## src/rtl/pipe_ctrl.sv

```systemverilog
// Stall/flush sequencer for the 5-stage pipeline: load-use bubbles, multi-cycle EX
// stalls with a timeout watchdog, MEM-driven flushes and a saturating stall counter.
module pipe_ctrl #(
    parameter int MULTI_TIMEOUT = 64,
    parameter int CNT_W         = 16
) (
    input  logic             clk,
    input  logic             rst,
    input  logic             id_stallreq_i,
    input  logic             ex_stallreq_i,
    input  logic             ex_done_i,
    input  logic             flush_req_i,
    input  logic [31:0]      flush_pc_i,
    output logic [5:0]       stall_o,
    output logic             flush_o,
    output logic [31:0]      new_pc_o,
    output logic             ex_abort_o,
    output logic [CNT_W-1:0] stall_cnt_o
);

    localparam int TW = $clog2(MULTI_TIMEOUT);
    localparam logic [TW-1:0] TIMER_LAST = TW'(MULTI_TIMEOUT - 1);
    localparam logic [5:0] STALL_MULTI = 6'b001111;
    localparam logic [5:0] STALL_LOAD  = 6'b000111;

    typedef enum logic [1:0] {
        ST_RUN,
        ST_LOAD,
        ST_MULTI,
        ST_FLUSH
    } state_t;

    state_t           state_reg, state_next;
    logic [TW-1:0]    timer_reg, timer_next;
    logic [CNT_W-1:0] cnt_reg;

    logic [5:0]  stall_next;
    logic        flush_next;
    logic [31:0] new_pc_next;
    logic        abort_next;

    always_ff @(posedge clk or negedge rst) begin
        if (!rst) begin
            state_reg <= ST_RUN;
            timer_reg <= '0;
            cnt_reg   <= '0;
        end else begin
            state_reg <= state_next;
            timer_reg <= timer_next;
            if (stall_o != 6'b0 && cnt_reg != {CNT_W{1'b1}})
                cnt_reg <= cnt_reg + 1'b1;
        end
    end

    always_comb begin
        state_next  = state_reg;
        timer_next  = timer_reg;
        stall_next  = 6'b0;
        flush_next  = 1'b0;
        new_pc_next = 32'h0;
        abort_next  = 1'b0;
        case (state_reg)
            ST_RUN, ST_LOAD: begin
                if (flush_req_i) begin
                    flush_next  = 1'b1;
                    new_pc_next = flush_pc_i;
                    state_next  = ST_FLUSH;
                end else if (ex_stallreq_i) begin
                    stall_next = STALL_MULTI;
                    timer_next = '0;
                    state_next = ST_MULTI;
                // in LOAD the load has reached MEM and forwards, so the hazard is masked
                end else if (id_stallreq_i && state_reg == ST_RUN) begin
                    stall_next = STALL_LOAD;
                    state_next = ST_LOAD;
                end else begin
                    state_next = ST_RUN;
                end
            end
            ST_MULTI: begin
                if (flush_req_i) begin
                    flush_next  = 1'b1;
                    new_pc_next = flush_pc_i;
                    abort_next  = 1'b1;
                    state_next  = ST_FLUSH;
                end else if (ex_done_i) begin
                    state_next = ST_RUN;
                end else if (timer_reg == TIMER_LAST) begin
                    abort_next = 1'b1;
                    state_next = ST_RUN;
                end else begin
                    stall_next = STALL_MULTI;
                    timer_next = timer_reg + 1'b1;
                end
            end
            default: begin
                state_next = ST_RUN;
            end
        endcase
    end

    // Reset gates the combinational outputs so nothing leaks while rst is low.
    assign stall_o     = rst ? stall_next  : 6'b0;
    assign flush_o     = rst ? flush_next  : 1'b0;
    assign new_pc_o    = rst ? new_pc_next : 32'h0;
    assign ex_abort_o  = rst ? abort_next  : 1'b0;
    assign stall_cnt_o = cnt_reg;

endmodule

```

## config.mk

```make
export PLATFORM = ihp-sg13g2
export DESIGN_NAME = pipe_ctrl
export DESIGN_NICKNAME = d
export VERILOG_FILES = /design/src/rtl/pipe_ctrl.sv
export SDC_FILE = /design/constraint.sdc
export NUM_CORES = 1
export LEC_CHECK = 0
export BUFFER_PORTS_ARGS = -buffer_cell sg13g2_buf_2
export CORE_MARGIN = 20
export CORE_UTILIZATION = 45
export DETAILED_ROUTE_END_ITERATION = 8
export PLACE_DENSITY = 0.8
export SKIP_LAST_GASP = 1
export SLEW_MARGIN = 20
export SYNTH_ARGS = -nofsm -noshare
export SYNTH_HDL_FRONTEND = slang
export SYNTH_SLANG_ARGS = --single-unit
```

## constraint.sdc

```tcl
create_clock -name clk -period 1.5 [get_ports clk]
set_input_delay 0.225 -clock clk [delete_from_list [all_inputs] [get_ports clk]]
set_output_delay 0.225 -clock clk [all_outputs]
set_load 0.02 [all_outputs]
```

==> flow_summary.json, run 1 <==
{
  "status": "finished clean",
  "worstSetupEndpointType": "primary output",
  "initial_core_util_pct": 48.8,
  "io_buffers": 91,
  "drv_cap": 0,
  "drv_fanout": 0,
  "globalplace.congestion": 0.611,
  "htree_levels": 2,
  "ys_warn_count": 1,
  "largest_reg_flops": 16,
  "design_area_um2": 3650,
  "vias_per_cell": 5.26,
  "wl_metal3_um": 3340,
  "dr.pass1.iters": 4,
  "worstSetupPathType": "reg -> out",
  "grt_pass1_vias": 1431,
  "wl_per_cell_um": 23.0,
  "path_clk_slew_ps": 40,
  "p_int_mw": 1.31,
  "drc": 0,
  "swShare_pct": 23.8,
  "skew_ps": 4.54,
  "areaGrowthSynthToFinish_pct": 35.6,
  "die_y_um": 117,
  "syn_inst": 182,
  "num_io_pins": 94,
  "maxSlewHeadroom_pct": 90.5,
  "seqPwrFrac_pct": 62.8,
  "critical_path_required_ps": 1270,
  "nets": 331,
  "cts_sinks": 24,
  "critical-path-top-delay-family": "buffers and inverters",
  "p_total_mw": 1.72,
  "hpwl_um": 5620,
  "combPwrFrac_pct": 22.6,
  "p_switching_uw": 409,
  "final_hold_viol_count": 0,
  "wirelength_um": 6700,
  "cts_hold_buf": 0,
  "die_width_um": 117,
  "period_share_pct": 95.8,
  "core_um2": 5520,
  "cp_common_cell": "buf_2",
  "pwr_density_cell_nw_per_um2": 470,
  "cts_buffers": 5,
  "ir_drop_mv": 3.02,
  "wl_metal2_um": 3210,
  "clockBufferDepth": 2,
  "worst_slew_pin_slew_ps": 237,
  "cts-root-buf": "buf_4",
  "period_minus_slack_ps": 1440,
  "slowest_stage": "dfrbpq_2",
  "nWellTaps": 0,
  "place_area_um2": 3510,
  "avgSynthCellArea_um2": 14.8,
  "syn-cell-area_um2": 2690,
  "crit_path_max_fanout": 6,
  "antenna_left": 0,
  "multi_input_area_um2": 1300,
  "grt_util_all_layers_pct": 6.47,
  "arrival_ps": 1210,
  "gr-total-overflow": 0,
  "tritoncts": "done",
  "dieArea_um2": 13800,
  "num_vias": 1531,
  "layout-drive-gt1-share_pct": 35.7,
  "top_layer_used": "Metal4",
  "finalMaxSlewViolations": 0,
  "antenna_found_initial": 0,
  "worstPathCellList": "and3_2, nand4_1, buf_1, a22oi_1, buf_2, inv_1, buf_2",
  "fmax_mhz": 696,
  "grt_pass1_wl_um": 9710,
  "setup_viol": 0,
  "grt_max_degree": 9,
  "power.share.clock_pct": 14.6,
  "synth_seq_cells": 24,
  "seq_area_frac_synth_pct": 43.7,
  "rows": 19,
  "regArea_um2": 1180,
  "ys_types": 28,
  "nFillCells": 289,
  "min_path_type": "in -> async",
  "slowest_delay_ps": 210,
  "cp-start-kind": "flop",
  "worstSkewPairLatency_ps": 190,
  "diodes": 0,
  "p_leak_nw": 139,
  "first_iter_violations": 89,
  "metal4_length_um": 153,
  "path_buf_inv": 4
}
==> path summary, 6_finish.rpt <==
check	end	cells past startpoint	slack (ps)	startpoint
worst min-delay path	state_reg[0]$_DFFE_PN0P_	1	260	rst
worst max register to register	stall_cnt_o[9]$_DFFE_PN0P_	8	180	timer_reg[0]$_DFFE_PN0P_
worst min register to register	stall_cnt_o[12]$_DFFE_PN0P_	1	310	stall_cnt_o[12]$_DFFE_PN0P_
min in group clk	state_reg[0]$_DFFE_PN0P_	3	290	flush_req_i
max in group asynchronous	stall_cnt_o[6]$_DFFE_PN0P_	3	690	rst
worst max-delay path	stall_o[0]	7	60	timer_reg[0]$_DFFE_PN0P_
==> cell families (layout without fill, tap and decap cells) <==
logic type / Yosys count / in the layout / synth area share, %
flops: 24 / 24 / 43.7
compound gates: 24 / 24 / 8.43
xor+xnor: 9 / 9 / 4.86
mux: 3 / 3 / 2.02
other cells: 1 / 2 / 0.270
simple gates: 95 / 95 / 33.0
buf+inv: 26 / 134 / 7.69
==> per-stage QoR <==
stage	hold WS [ps]	cells	setup slack, ps	utilization, %	setup TNS, ps
5_1_grt	258	291	-57.5	66.1	-207
4_1_cts	264	285	32.6	65.2	0
6_report	264	291	63.4	66.1	0
2_1_floorplan	281	183	224	-	0
3_5_place_dp	296	278	133	63.6	0
3_3_place_gp	287	278	148	63.6	0
==> routing by layer <==
metal,track usage (%),vias to the layer above
Metal1,-,831
Metal2,15.2,668
Metal3,11.2,32
Metal4,0,0
Metal5,0,-
==> final cells by class <==
| type | instances | area share [%] |
|---|---|---|
| Sequential cell | 24 | 32.3 |
| Tie cell | 2 | 0.398 |
| Inverter | 15 | 2.24 |
| Multi-Input combinational cell | 131 | 35.7 |
| Clock buffer | 5 | 1.99 |
| Timing Repair Buffer | 114 | 27.4 |
==> what timing repair did <==
item,in CTS,in global routing
pin swaps,1,3
setup buffers,2,6
setup endpoints to repair,3,17
resized for setup,0,4
==> worst reg2reg max path: cells and delay by family, from the launching register on <==
| kind | cells | stage delay [ps] |
|---|---|---|
| buf+inv | 3 | 410 |
| compound gates | 1 | 120 |
| flops | 1 | 210 |
| xor+xnor | 1 | 100 |
| simple gates | 3 | 340 |
==> Yosys cell counts <==
master,count,share of area [%]
xnor2_1,6,3.2
nor2_2,1,0.40
nor3_1,4,1.3
a22oi_1,3,1.2
nand2b_1,3,1.0
o21ai_1,13,4.4
nand3_1,7,2.4
buf_4,1,0.54
a21oi_1,7,2.4
or2_1,1,0.34
xor2_1,3,1.6
nor2_1,11,3.0
nand4_1,6,2.4
or3_1,1,0.47
and4_1,1,0.54
nor2b_1,2,0.67
inv_1,15,3.0
buf_1,9,2.4
and3_2,1,0.47
buf_16,1,1.7
nand3b_1,7,3.3
and3_1,2,0.94
a21o_1,1,0.47
dfrbpq_1,24,44
tielo,1,0.27
nand2_1,7,1.9
mux2_1,3,2.0
and2_1,41,14
==> power by group through the flow <==
stage	clock network, mW	registers, mW	logic (mW)
after global placement	0	1.08	0.377
after global routing	0.280	1.09	0.421
after CTS	0.259	1.07	0.384
final	0.251	1.08	0.387
after floorplan	0	1.10	0.195
after detailed placement	0	1.08	0.380
==> placed cells by master (no fill, tap or decap), drive strengths merged <==
cell type	instances
nand3	7
nor2	12
xor2	3
dfrbpq	24
or3	1
and2	41
a21oi	7
inv	15
nand3b	7
and4	1
o21ai	13
nand4	6
and3	3
nand2	7
nor3	4
mux2	3
xnor2	6
nand2b	3
tielo	2
nor2b	2
a22oi	3
or2	1
a21o	1
buf	119
Power figures use the tool's default switching activity.
==> run 2, diff against run 1 <==
- CORE_UTILIZATION: 45 -> 40
- PLACE_DENSITY: 0.8 -> 0.72
==> run 2 against run 1 <==
Sequential share of layout area is 0.52 points higher; clock-buffer cell count stayed put; cell count is 2.7% lower; total power is 0.50% lower; core utilization is 8.1 points lower; global-route usage hardly changed; setup slack better by 27 ps; first-iteration DRC count is 53% lower; combinational power is 3% lower; critical endpoint is now ex_abort_o.
==> flow_summary.json, run 2 (synthesis results as in run 1) <==
{
  "period_minus_slack_ps": 1410,
  "setup_viol": 0,
  "nWellTaps": 0,
  "arrival_ps": 1180,
  "rows": 20,
  "status": "finished clean",
  "gr-total-overflow": 0,
  "p_int_mw": 1.30,
  "startpoint": "timer_reg[0]$_DFFE_PN0P_",
  "wl_per_cell_um": 24.8,
  "areaGrowthSynthToFinish_pct": 33.1,
  "wl_metal3_um": 2780,
  "critical_path_required_ps": 1270,
  "grt_util_all_layers_pct": 6.48,
  "globalplace.congestion": 0.516,
  "pwr_density_cell_nw_per_um2": 477,
  "vias_per_cell": 5.23,
  "period_share_pct": 94.0,
  "metal4_length_um": 193,
  "cts_resized": 0,
  "cp-start-kind": "flop",
  "layout_commonest_cell": "buf_2",
  "cts_sinks": 24,
  "dr.pass1.iters": 4,
  "clockBufferDepth": 2,
  "reg2reg_to": "stall_cnt_o[5]$_DFFE_PN0P_",
  "drc": 0,
  "maxSlewHeadroom_pct": 90.7,
  "drv_cap": 0,
  "fmax_mhz": 710,
  "grt_pass1_wl_um": 10400,
  "first_iter_violations": 42,
  "r2r_start": "timer_reg[0]$_DFFE_PN0P_",
  "layout.cells.most_common_list": "91 x buf_2, 41 x and2_1, 24 x dfrbpq_1",
  "num_vias": 1481,
  "antenna_found_initial": 0,
  "cts_buffers": 5,
  "p_leak_nw": 180,
  "final_hold_viol_count": 0,
  "place_area_um2": 3480,
  "swShare_pct": 24.1,
  "num_io_pins": 94,
  "crit_path_max_fanout": 5,
  "wl_metal2_um": 4030,
  "worstSkewPairLatency_ps": 190,
  "worst_slew_pin_slew_ps": 233,
  "reg2regPathDepth": 8,
  "drv_fanout": 0,
  "ir_drop_mv": 4.37,
  "slowest_delay_ps": 220,
  "grt_max_degree": 9,
  "seqPwrFrac_pct": 62.9,
  "diodes": 0,
  "p_switching_uw": 411,
  "core_um2": 6170,
  "cts_hold_buf": 0,
  "nets": 323,
  "p_total_mw": 1.71,
  "cts-root-buf": "buf_4",
  "htree_levels": 2,
  "tritoncts": "done",
  "crit_end": "ex_abort_o",
  "combPwrFrac_pct": 21.9,
  "power.share.clock_pct": 15.2,
  "worstSetupEndpointType": "primary output",
  "ff2ff_setup_slack_ps": 130,
  "worstPathCellList": "and3_2, nand4_1, buf_1, o21ai_1, and4_1, buf_2",
  "largest_reg_flops": 16,
  "hpwl_um": 5860,
  "worstSetupPathType": "reg -> out",
  "die_width_um": 122,
  "io_buffers": 91,
  "grt_pass1_vias": 1457,
  "slowest_stage": "dfrbpq_1",
  "skew_ps": 5.15,
  "die_y_um": 122,
  "antenna_left": 0,
  "design_area_um2": 3580,
  "finalMaxSlewViolations": 0,
  "dpl_worst_slack_ps": 108,
  "min_path_type": "in -> async",
  "final_core_util_pct": 58.0,
  "wirelength_um": 7010,
  "dieArea_um2": 14900,
  "layout-drive-gt1-share_pct": 34.6,
  "path_clk_slew_ps": 50,
  "setup_ws_ps": 90.7,
  "initial_core_util_pct": 43.6
}
-- run 2: worst min-delay path by stage --
stage,from,end,slack [ps],cells after the start
floorplan,timer_reg[3]$_DFFE_PN0P_,timer_reg[3]$_DFFE_PN0P_,280,2
global placement,stall_cnt_o[12]$_DFFE_PN0P_,stall_cnt_o[12]$_DFFE_PN0P_,290,1
detailed placement,stall_cnt_o[9]$_DFFE_PN0P_,stall_cnt_o[9]$_DFFE_PN0P_,300,1
CTS,rst,state_reg[1]$_DFFE_PN0P_,260,1
global route,rst,state_reg[1]$_DFFE_PN0P_,260,1
finish,rst,state_reg[1]$_DFFE_PN0P_,260,1
-- run 2: worst max-delay path: cells and delay by family, from the launching register on --
kind	cells	cell delay, ps
AOI/OAI and AO/OA	1	100
buffers and inverters	2	220
DFF	1	220
and+or+nand+nor	3	450
-- run 2: per-stage QoR --
step | setup TNS, ps | hold WS [ps] | instances
3_3_place_gp | 0 | 292 | 275
6_report | 0 | 259 | 283
2_1_floorplan | 0 | 281 | 183
3_5_place_dp | 0 | 295 | 275
5_1_grt | -30.6 | 258 | 283
4_1_cts | 0 | 261 | 280
-- run 2: timing repair --
| item | CTS | global route |
|---|---|---|
| setup buffers | 0 | 3 |
| endpoints found under the setup margin | 0 | 7 |
| hold endpoints to repair | 0 | 0 |
-- run 2: routing by layer --
layer   up-vias  global-route usage [%]  share of wire [%]
Metal1      816                       -                  -
Metal2      634                    17.9                 58
Metal3       31                    9.10                 40
Metal4        0                       0                2.8
Metal5        -                       0                  0
-- run 2: power by group through the flow --
stage          Combinational [mW]  Clock (mW)  Sequential, mW
6_report                    0.375       0.259            1.07
3_3_place_gp                0.375           0            1.08
3_5_place_dp                0.375           0            1.09
2_1_floorplan               0.195           0            1.10
4_1_cts                     0.379       0.259            1.08
5_1_grt                     0.412       0.282            1.09
-- run 2: cell type report --
| type | count | area, um^2 |
|---|---|---|
| multi-input combinational | 131 | 1300 |
| tie | 2 | 14.5 |
| sequential | 24 | 1180 |
| inverter | 15 | 81.6 |
| timing repair buffer | 106 | 934 |
| fill | 357 | 2590 |
| clock buffer | 5 | 72.6 |
==> run 3, diff against run 2 <==
- CORE_UTILIZATION: 40 -> 46
- PLACE_DENSITY: 0.72 -> 0.81
==> run 3 against run 2 <==
Design area increased by 0.15%; wire length fell by 1.8%; sequential cell count is the same; clock skew fell by 2.2 ps; critical path depth unchanged; combinational power is 2% higher; register-to-register slack better by 70 ps; core utilization rose by 7.8 points; non-clock buffer count unchanged; via count increased by 0.27%.
==> flow_summary.json, run 3 (synthesis results as in run 1) <==
{
  "status": "finished clean",
  "swShare_pct": 23.9,
  "cts-root-buf": "buf_4",
  "fmax_mhz": 705,
  "slowest_delay_ps": 200,
  "grt_pass1_vias": 1451,
  "path_buf_inv": 2,
  "wl_per_cell_um": 24.3,
  "vias_per_cell": 5.25,
  "drv_cap": 0,
  "antenna_left": 0,
  "first_iter_violations": 67,
  "finalMaxSlewViolations": 0,
  "cts_sinks": 24,
  "metal4_length_um": 64,
  "power.share.clock_pct": 14.6,
  "io_buffers": 91,
  "dieArea_um2": 13600,
  "globalplace.congestion": 0.673,
  "grt_util_all_layers_pct": 6.67,
  "areaGrowthSynthToFinish_pct": 33.3,
  "place_area_um2": 3490,
  "worstSetupEndpointType": "primary output",
  "worstPathCellList": "and3_2, nand4_1, buf_1, o21ai_1, and4_1, buf_2",
  "tns_ps": 0,
  "arrival_ps": 1190,
  "htree_levels": 2,
  "initial_core_util_pct": 49.4,
  "clockBufferDepth": 2,
  "drc": 0,
  "wl_metal2_um": 3310,
  "setup_viol": 0,
  "dr.pass1.iters": 4,
  "p_leak_nw": 136,
  "worstSkewPairLatency_ps": 190,
  "final_hold_viol_count": 0,
  "skew_ps": 2.94,
  "cts_hold_buf": 0,
  "design_area_um2": 3580,
  "regArea_um2": 1180,
  "grt_pass1_wl_um": 9990,
  "multi_input_area_um2": 1300,
  "path_clk_slew_ps": 40,
  "layout.cells.most_common_list": "92 x buf_2, 41 x and2_1, 22 x dfrbpq_1",
  "final_core_util_pct": 65.8,
  "layout_commonest_cell": "buf_2",
  "ir_drop_mv": 2.68,
  "min_path_type": "in -> async",
  "critical_path_required_ps": 1270,
  "wl_metal3_um": 3510,
  "wirelength_um": 6880,
  "nWellTaps": 0,
  "combPwrFrac_pct": 22.3,
  "slowest_stage": "dfrbpq_2",
  "nets": 323,
  "crit_path_max_fanout": 4,
  "worst_slew_pin_slew_ps": 242,
  "rsz0062_at_grt": "no",
  "num_vias": 1485,
  "rows": 19,
  "pwr_density_cell_nw_per_um2": 477,
  "die_y_um": 116,
  "maxSlewHeadroom_pct": 90.3,
  "tritoncts": "done",
  "cp-start-kind": "flop",
  "seqPwrFrac_pct": 63.1,
  "largest_reg_flops": 16,
  "cts_buffers": 5,
  "period_share_pct": 94.5,
  "layout-drive-gt1-share_pct": 35.7,
  "drv_fanout": 0,
  "p_int_mw": 1.30,
  "grt_max_degree": 9,
  "critical-path-top-delay-family": "simple AND/OR/NAND/NOR gates",
  "antenna_found_initial": 0,
  "gr-total-overflow": 0,
  "diodes": 0,
  "die_width_um": 116,
  "hpwl_um": 5880,
  "period_minus_slack_ps": 1420,
  "core_um2": 5450,
  "num_io_pins": 94,
  "p_switching_uw": 409,
  "worstSetupPathType": "reg -> out",
  "nFillCells": 297
}
==> run 3: changes by cell type in the layout (fill, tap and decap cells not counted) <==
cell,before,now
dfrbpq_2,0,2
buf_2,91,92
dfrbpq_1,24,22
buf_1,15,14
==> run 3: worst paths after layout <==
| path | slack, ps | depth (start not counted) | from | endpoint |
|---|---|---|---|---|
| worst max-delay path | 80 | 6 | timer_reg[2]$_DFFE_PN0P_ | ex_abort_o |
| worst min-delay path | 260 | 1 | rst | state_reg[0]$_DFFE_PN0P_ |
| worst max register to register | 200 | 7 | timer_reg[2]$_DFFE_PN0P_ | stall_cnt_o[14]$_DFFE_PN0P_ |
| worst min register to register | 300 | 1 | stall_cnt_o[9]$_DFFE_PN0P_ | stall_cnt_o[9]$_DFFE_PN0P_ |
| max in group asynchronous | 590 | 4 | rst | stall_cnt_o[9]$_DFFE_PN0P_ |
| min in group clk | 290 | 4 | ex_stallreq_i | state_reg[0]$_DFFE_PN0P_ |
==> run 3: final cells by class <==
cell class	instances	share of cell area, %
clock buffers	5	2.03
flip-flops and latches	24	32.9
multi-input cells	131	36.3
inverters	15	2.28
tie cells	2	0.405
repair buffers	106	26.1
==> run 3: layer usage <==
metal / global-route usage, % / share of wire, % / up-vias
Metal3: 11.5 / 51 / 13
Metal5: 0 / 0 / -
Metal2: 15.6 / 48 / 658
Metal1: - / - / 814
Metal4: 0 / 0.93 / 0
==> run 3: through the flow <==
step	power (mW)	hold WS, ps	setup slack [ps]	instances
after floorplan	1.30	281	224	183
after global placement	1.45	292	211	276
after detailed placement	1.47	296	173	276
after CTS	1.71	267	33.7	282
after global routing	1.78	258	12.2	283
final	1.71	265	82.2	283
==> run 3: repair_timing <==
| item | in CTS | in global routing |
|---|---|---|
| pin swaps | 1 | 1 |
| setup endpoints to repair | 3 | 5 |
| setup buffers | 1 | 1 |
| gates cloned | 0 | 0 |
| resized for setup | 0 | 3 |
==> run 3: worst reg2reg max path, delay by kind of cell, from the launching register on <==
kind / cells / stage delay [ps]
simple gates: 3 / 420
buf+inv: 2 / 250
mux: 1 / 160
compound gates: 1 / 150
flops: 1 / 200
==> run 3: power by group through the flow <==
stage | Sequential (mW) | Combinational, mW | Clock, mW
after global placement | 1.08 | 0.375 | 0
after global routing | 1.09 | 0.420 | 0.272
final | 1.08 | 0.382 | 0.249
after detailed placement | 1.09 | 0.381 | 0
after CTS | 1.07 | 0.384 | 0.257
after floorplan | 1.10 | 0.195 | 0
